===== config.mk =====
export PLATFORM = asap7
export DESIGN_NAME = forward_history_check
export DESIGN_NICKNAME = d
export VERILOG_FILES = /design/src/rtl/forward_history_check.sv
export SDC_FILE = /design/constraint.sdc
export NUM_CORES = 1
export LEC_CHECK = 0
export ABC_AREA = 1
export BUFFER_PORTS_ARGS = -buffer_cell BUFx4_ASAP7_75t_R
export CAP_MARGIN = 20
export CORE_MARGIN = 1.2
export CORE_UTILIZATION = 45
export CORNER = BC
export CTS_CLUSTER_DIAMETER = 30
export DETAILED_ROUTE_END_ITERATION = 10
export GPL_ROUTABILITY_DRIVEN = 0
export PLACE_DENSITY_LB_ADDON = 0.08
export SKIP_LAST_GASP = 1
export SLEW_MARGIN = 15
export SYNTH_ARGS = -nofsm -noshare
export SYNTH_HDL_FRONTEND = slang
export SYNTH_SLANG_ARGS = --single-unit

===== constraint.sdc =====
# times in ps, capacitances in fF
create_clock -name clk -period 625 [get_ports clk]
set_input_delay 93.75 -clock clk [delete_from_list [all_inputs] [get_ports clk]]
set_output_delay 93.75 -clock clk [all_outputs]
set_load 2 [all_outputs]

===== src/rtl/forward_history_check.sv =====
// Execute-stage operand bypass: per-operand priority lookup across live bypass
// channels and a shifting history of earlier bypass results, with conflict flags.
module forward_history_check #(
  parameter int unsigned SIZE_DATA         = 32,
  parameter int unsigned SIZE_PHYSICAL_LOG = 7,
  parameter int unsigned NUM_BYPASS        = 4,
  parameter int unsigned HIST_DEPTH        = 2,
  parameter int unsigned NUM_SRC           = 2
) (
  input  logic                                    clk,
  input  logic                                    reset,
  input  logic                                    hold_i,
  input  logic                                    flush_i,
  input  logic [NUM_BYPASS-1:0]                   bypassValid_i,
  input  logic [NUM_BYPASS*SIZE_PHYSICAL_LOG-1:0] bypassTag_i,
  input  logic [NUM_BYPASS*SIZE_DATA-1:0]         bypassData_i,
  input  logic [NUM_SRC*SIZE_PHYSICAL_LOG-1:0]    srcReg_i,
  input  logic [NUM_SRC*SIZE_DATA-1:0]            srcData_i,
  output logic [NUM_SRC*SIZE_DATA-1:0]            dataOut_o,
  output logic [NUM_SRC-1:0]                      fwdHit_o,
  output logic                                    conflict_o,
  output logic                                    conflictSticky_o
);

  localparam int unsigned T       = SIZE_PHYSICAL_LOG;
  localparam int unsigned W       = SIZE_DATA;
  localparam int unsigned NUM_STG = HIST_DEPTH + 1;

  // Stage 0 is the live bypass bus, stage k is history stage k.
  logic [NUM_BYPASS-1:0]   stg_vld  [NUM_STG];
  logic [NUM_BYPASS*T-1:0] stg_tag  [NUM_STG];
  logic [NUM_BYPASS*W-1:0] stg_data [NUM_STG];

  logic conflict_sticky_q, conflict_sticky_d;

  if (HIST_DEPTH > 0) begin : g_hist
    logic [NUM_BYPASS-1:0]   hist_vld_q  [HIST_DEPTH];
    logic [NUM_BYPASS-1:0]   hist_vld_d  [HIST_DEPTH];
    logic [NUM_BYPASS*T-1:0] hist_tag_q  [HIST_DEPTH];
    logic [NUM_BYPASS*W-1:0] hist_data_q [HIST_DEPTH];
    logic                    shift_en;

    assign shift_en = !flush_i && !hold_i;

    always_comb begin
      hist_vld_d = hist_vld_q;
      if (flush_i) begin
        for (int unsigned k = 0; k < HIST_DEPTH; k++) hist_vld_d[k] = '0;
      end else if (!hold_i) begin
        hist_vld_d[0] = bypassValid_i;
        for (int unsigned k = 1; k < HIST_DEPTH; k++) hist_vld_d[k] = hist_vld_q[k-1];
      end
    end

    always_ff @(posedge clk) begin
      if (!reset) begin
        for (int unsigned k = 0; k < HIST_DEPTH; k++) hist_vld_q[k] <= '0;
      end else begin
        hist_vld_q <= hist_vld_d;
      end
    end

    // Tag/data are qualified by valid, so they only load on a shift.
    always_ff @(posedge clk) begin
      if (reset && shift_en) begin
        hist_tag_q[0]  <= bypassTag_i;
        hist_data_q[0] <= bypassData_i;
        for (int unsigned k = 1; k < HIST_DEPTH; k++) begin
          hist_tag_q[k]  <= hist_tag_q[k-1];
          hist_data_q[k] <= hist_data_q[k-1];
        end
      end
    end

    always_comb begin
      stg_vld[0]  = bypassValid_i;
      stg_tag[0]  = bypassTag_i;
      stg_data[0] = bypassData_i;
      for (int unsigned k = 0; k < HIST_DEPTH; k++) begin
        stg_vld[k+1]  = hist_vld_q[k];
        stg_tag[k+1]  = hist_tag_q[k];
        stg_data[k+1] = hist_data_q[k];
      end
    end
  end else begin : g_live_only
    always_comb begin
      stg_vld[0]  = bypassValid_i;
      stg_tag[0]  = bypassTag_i;
      stg_data[0] = bypassData_i;
    end
  end

  // Youngest stage with any match wins; inside it the lowest channel wins.
  always_comb begin : lookup
    logic [T-1:0] src_tag;
    logic         found;
    logic         stage_hit;
    dataOut_o  = srcData_i;
    fwdHit_o   = '0;
    conflict_o = 1'b0;
    src_tag    = '0;
    found      = 1'b0;
    stage_hit  = 1'b0;
    for (int unsigned s = 0; s < NUM_SRC; s++) begin
      src_tag = srcReg_i[s*T +: T];
      found   = 1'b0;
      for (int unsigned st = 0; st < NUM_STG; st++) begin
        stage_hit = 1'b0;
        if (!found) begin
          for (int unsigned c = 0; c < NUM_BYPASS; c++) begin
            if (stg_vld[st][c] && (stg_tag[st][c*T +: T] == src_tag)) begin
              if (stage_hit) begin
                conflict_o = 1'b1;
              end else begin
                dataOut_o[s*W +: W] = stg_data[st][c*W +: W];
                fwdHit_o[s]         = 1'b1;
              end
              stage_hit = 1'b1;
            end
          end
        end
        if (stage_hit) found = 1'b1;
      end
    end
  end

  assign conflict_sticky_d = conflict_sticky_q | conflict_o;

  always_ff @(posedge clk) begin
    if (!reset) conflict_sticky_q <= 1'b0;
    else        conflict_sticky_q <= conflict_sticky_d;
  end

  assign conflictSticky_o = conflict_sticky_q;

endmodule

==> flow_summary.json, run 1 <==
{
  "crit_family": "buffers and inverters",
  "fin_util_pct": 49.2,
  "wl_per_cell_um": 3.63,
  "maxSlewViolCount": 9,
  "violations": "slew limit",
  "diodes": 0,
  "drv_cap": 0,
  "core_area_um2": 885,
  "fin_area_um2": 435,
  "grt_pass1_vias": 28800,
  "wl_m4_mm": 2.51,
  "syn_area_um2": 402,
  "synth-compound-area-share_pct": 36.9,
  "track_usage_pct": 15.8,
  "ctsResizeCount": 0,
  "timing.rr.start": "g_hist.hist_tag_q[0][28]",
  "worst_slack_ps": 45.2,
  "synthSimpleGateAreaFrac_pct": 25.1,
  "cts_setup_buffers": 0,
  "hold_violations": 0,
  "syn_area_per_cell_um2": 0.114,
  "grt_max_degree": 116,
  "wl_m2_mm": 5.85,
  "cpMaxStageDelayCell": "INVx2",
  "final.setup.tns_ps": 0,
  "layout-drive-gt1-share_pct": 27.1,
  "crit_chain": "BUFx4 > XNOR2x2 > OR5x1 > NOR2x1 > INVx1 > NAND2x2 > INVx2 > NAND2x2 > INVx2 > AO21x1 > OAI21x1 > AO22x1 > BUFx4",
  "cts_root_buf": "BUFx8",
  "fin_total_pwr_mw": 2.80,
  "drc": 0,
  "p_leak_nw": 295,
  "async_flop_share_pct": 0,
  "area_delta_synth_final_pct": 8.30,
  "synthXorXnorAreaFrac_pct": 5.23,
  "viasPerCell": 8.74,
  "rsz0062_at_grt": "no",
  "final_net_count": 3898,
  "period_minus_slack_ps": 580,
  "clock_latency_ps": 74,
  "setup_viol": 0,
  "clockBufferDepth": 3,
  "drt_pass1_iterations": 4,
  "dp.cells": 3909,
  "hold_start": "conflictSticky_o",
  "required_ps": 531,
  "drtIter0Drc": 689,
  "htreeDepth": 1,
  "syn-num-nets": 3767,
  "place_ws_ps": 67.3,
  "crit_path_end_kind": "primary output",
  "worstMarginPinSlew_ps": 322,
  "layout_common_cells": "AO21x1, NOR2x1, DFFHQNx1",
  "die_h_um": 32.3,
  "ys_seq_elements": 321,
  "arrival_ps": 486,
  "ys_seq_area_share_pct": 23.3,
  "ioPinCount": 310,
  "route.m3.wl_mm": 5.57,
  "postCtsHoldBufs": 0,
  "final.period_utilization_pct": 92.8,
  "vdd.ir_drop.worst_mv": 2.96,
  "cpPeakStageDelay_ps": 53,
  "finalWirelength_mm": 14.3,
  "tritoncts": "built",
  "hpwlAfterDp_mm": 11.0,
  "port_buffers": 309,
  "cts_buffers": 20,
  "reg2reg_slack_ps": 273,
  "skew_ps": 6.50,
  "crit_fanout": 22,
  "path_class": "input pin to primary output",
  "startpoint": "srcReg_i[9]",
  "clock-sinks": 321,
  "crit_path_start_kind": "input pin",
  "num_vias": 34500,
  "ant_nets": 0,
  "outcome": "complete, but fails checks",
  "whs_ps": 36.9,
  "clkSlewWorstSetupHoldPaths_ps": 13,
  "die_area_mm2": 0.00104,
  "synth_comb_area_leader": "compound AO/OA/AOI/OAI gates",
  "yosys_warnings": 1,
  "syn_inst": 3525,
  "std_cell_rows": 110,
  "final_cells": 3946,
  "final_common_cell": "AO21x1",
  "synth-main-ff-cell": "DFFHQNx1",
  "overflow": 0,
  "place_area_um2": 426,
  "max_freq_mhz": 1720,
  "synthAdderAreaFrac_pct": 0.0979,
  "start_util_pct": 45.4,
  "crit_buf_inv": 5,
  "power_density_mw_per_mm2": 6440,
  "die_w_um": 32.3,
  "synth_cell_types": 46,
  "grt_pass1_wl_mm": 19.8,
  "slew_headroom_pct": -0.525,
  "min_path_type": "flop to flop"
}
-- final timing paths --
path / end / cells after the start
setup / recovery: dataOut_o[48] / 13
setup reg to reg: conflictSticky_o / 12
hold reg to reg: conflictSticky_o / 1
hold / removal: conflictSticky_o / 1
-- cells in the mapped netlist (9+ instances only) --
library cell / count / area share, %
XOR2x2: 54 / 2.2
NAND3x1: 33 / 1.3
OA211x2: 29 / 0.84
AO22x1: 21 / 0.69
AOI22x1: 33 / 1.2
AOI221x1: 20 / 1.0
OR4x1: 31 / 0.79
OAI22x1: 28 / 1.0
DFFHQNx1: 321 / 23
AND4x1: 15 / 0.38
OA22x2: 19 / 0.69
AO221x1: 39 / 1.4
NAND2x2: 14 / 0.51
INVx1: 318 / 3.5
BUFx6f: 24 / 0.87
BUFx3: 37 / 0.81
AOI21x1: 191 / 5.5
BUFx2: 191 / 3.5
BUFx4f: 9 / 0.26
AND2x2: 139 / 3.0
AO21x1: 603 / 13
OAI21x1: 205 / 5.9
XNOR2x2: 65 / 2.6
INVx2: 14 / 0.20
NAND2x1: 222 / 4.8
OR5x1: 11 / 0.32
NOR3x1: 27 / 1.1
OR2x2: 9 / 0.20
NOR2x1: 483 / 11
AND3x1: 53 / 1.2
OA21x2: 205 / 5.2
NOR2x2: 13 / 0.47
-- cell families after synthesis --
group                    after synthesis
AO/OA/AOI/OAI                       1398
flip-flops                           321
adder cells (fa/ha/maj)                3
XOR/XNOR                             130
buffers and inverters                609
AND/OR/NAND/NOR                     1064
-- layer usage --
metal	GRT usage, %	vias up	part of all wire (%)
M5	2.63	8	2.7
M2	40.9	18800	41
M1	-	12100	-
M6	0.101	0	0.077
M7	0.0160	-	0
M3	25.8	3239	39
M4	9.15	309	18
-- worst reg2reg max path: cells and delay by family, from the launching register on --
kind            cells  stage delay (ps)
flops               1               51
compound gates      5               80
buf+inv             2               86
simple gates        5              125
-- sequential cells by signal, summed over array words and instances (netlist names) --
register	count
conflictSticky_o	1
g_hist.hist_data_q	256
g_hist.hist_tag_q	56
g_hist.hist_vld_q	8
-- report_power, final --
| part | switching (mW) | internal (mW) | total (mW) |
|---|---|---|---|
| Sequential | 0.192 | 1.02 | 1.21 |
| Clock | 0.310 | 0.418 | 0.728 |
| Combinational | 0.432 | 0.434 | 0.866 |
| Total | 0.934 | 1.87 | 2.80 |
-- cell type report --
type	count	area, µm²
timing repair buffer	375	38.1
clock buffer	34	9.23
fill	4759	450
tap	276	8.05
multi-input combinational	2595	271
clock inverter	2	0.146
inverter	343	15.6
sequential	321	93.6
Note: power is estimated with default switching activity, not from simulation.
==> run 2: changes to the inputs <==
--- a/config.mk
+++ b/config.mk
@@ -7,9 +7,9 @@
 export LEC_CHECK = 0
 export ABC_AREA = 1
 export BUFFER_PORTS_ARGS = -buffer_cell BUFx4_ASAP7_75t_R
-export CAP_MARGIN = 20
+export CAP_MARGIN = 25
 export CORE_MARGIN = 1.2
-export CORE_UTILIZATION = 45
+export CORE_UTILIZATION = 60
 export CORNER = BC
 export CTS_CLUSTER_DIAMETER = 30
 export DETAILED_ROUTE_END_ITERATION = 10
==> flow_summary.json, run 2 (synthesized netlist as in run 1, its figures left out) <==
{
  "outcome": "complete, but fails checks",
  "violations": "slew limit",
  "clock-sinks": 321,
  "skew_ps": 6.72,
  "crit_path_end_kind": "primary output",
  "crit_fanout": 30,
  "num_vias": 34500,
  "final_cells": 3897,
  "cts_buffers": 20,
  "area_delta_synth_final_pct": 7.60,
  "p_leak_nw": 293,
  "period_minus_slack_ps": 609,
  "wl_m4_mm": 2.39,
  "final_net_count": 3888,
  "grt_pass1_wl_mm": 18.7,
  "clkSlewWorstSetupHoldPaths_ps": 15,
  "core_area_um2": 662,
  "grt_max_degree": 110,
  "final_common_cell": "AO21x1",
  "die_h_um": 28.3,
  "die_w_um": 28.3,
  "ant_nets": 0,
  "rsz0062_at_grt": "no",
  "path_class": "input pin to primary output",
  "arrival_ps": 516,
  "layout-drive-gt1-share_pct": 26.8,
  "cts_root_buf": "BUFx8",
  "route.m3.wl_mm": 5.89,
  "maxSlewViolCount": 20,
  "port_buffers": 309,
  "clock_latency_ps": 72,
  "crit_path_start_kind": "input pin",
  "max_freq_mhz": 1640,
  "overflow": 0,
  "ioPinCount": 310,
  "htreeDepth": 1,
  "final.period_utilization_pct": 97.5,
  "drc": 0,
  "clockBufferDepth": 3,
  "wl_per_cell_um": 3.38,
  "slew_headroom_pct": -3.45,
  "tritoncts": "built",
  "wl_m2_mm": 4.41,
  "start_util_pct": 60.7,
  "finalWirelength_mm": 13.2,
  "final.setup.tns_ps": 0,
  "required_ps": 531,
  "dp.cells": 3862,
  "track_usage_pct": 19.1,
  "hold_violations": 0,
  "ctsResizeCount": 0,
  "std_cell_rows": 95,
  "layout_common_cells": "AO21x1, NOR2x1, DFFHQNx1",
  "largest_register_ffs": 256,
  "worstMarginPinSlew_ps": 331,
  "die_area_um2": 800,
  "postCtsHoldBufs": 0,
  "power_density_mw_per_mm2": 6340,
  "cts_setup_buffers": 0,
  "viasPerCell": 8.86,
  "largest-register": "g_hist.hist_data_q",
  "drtIter0Drc": 854,
  "drt_pass1_iterations": 5,
  "drv_cap": 0,
  "grt_pass1_vias": 29800,
  "setup_viol": 0,
  "diodes": 0,
  "hpwlAfterDp_mm": 9.99,
  "min_path_type": "flop to flop",
  "vdd.ir_drop.worst_mv": 3.17,
  "reg.largest.list": "g_hist.hist_data_q x256, g_hist.hist_tag_q x56, g_hist.hist_vld_q x8"
}
run 2: worst paths after layout:
| kind | start | end | slack (ps) | depth (start not counted) |
|---|---|---|---|---|
| max reg2reg | g_hist.hist_tag_q[0][31] | conflictSticky_o | 268 | 12 |
| min reg2reg | conflictSticky_o | conflictSticky_o | 38 | 1 |
| max | srcReg_i[0] | dataOut_o[30] | 16 | 17 |
| min | conflictSticky_o | conflictSticky_o | 38 | 1 |
run 2: cell type report:
cell class,instances,area [µm²]
Multi-Input combinational cell,2595,271
Fill cell,3752,230
Sequential cell,321,93.6
Timing Repair Buffer,365,36.8
Inverter,343,15.6
Clock buffer,29,8.18
Tap cell,238,6.94
Clock inverter,6,0.802
run 2: stage by stage:
step                      utilization, %  hold WS (ps)  setup WS, ps  total power, mW  area [µm²]
after CTS                           65.3          35.8          35.5             2.72         433
after detailed placement            64.0          36.6          36.4             2.05         424
final                               65.3          37.9          15.8             2.74         433
after global routing                65.3          37.6          14.3             2.79         433
after floorplan                        -          35.2           196             1.85         402
after global placement              64.0          36.3          41.7             2.04         424
run 2: where the power goes:
| part | switching, mW | leakage [nW] | internal [mW] |
|---|---|---|---|
| clock network | 0.318 | 8.64 | 0.378 |
| logic | 0.417 | 234 | 0.433 |
| registers | 0.182 | 50.0 | 1.02 |
run 2: critical path, cell delays in order:
cell,delay [ps]
BUFx4,25
INVx4,22
OA21x2,21
AND4x1,29
NAND2x2,34
INVx3,24
NOR2x2,20
NAND3x2,39
INVx2,49
NAND2x1,24
OAI21x1,14
AOI21x1,11
NOR2x1,9
OAI21x1,17
AOI21x1,11
OAI21x1,13
BUFx4,21
run 2: routing by layer:
| layer | vias up | global-route usage, % | part of all wire (%) |
|---|---|---|---|
| M1 | 12100 | - | - |
| M2 | 18300 | 44.4 | 33 |
| M3 | 3613 | 36.1 | 45 |
| M4 | 432 | 8.86 | 18 |
| M5 | 16 | 3.93 | 3.4 |
| M6 | 4 | 0.115 | 0.083 |
| M7 | - | 0.280 | 0.17 |
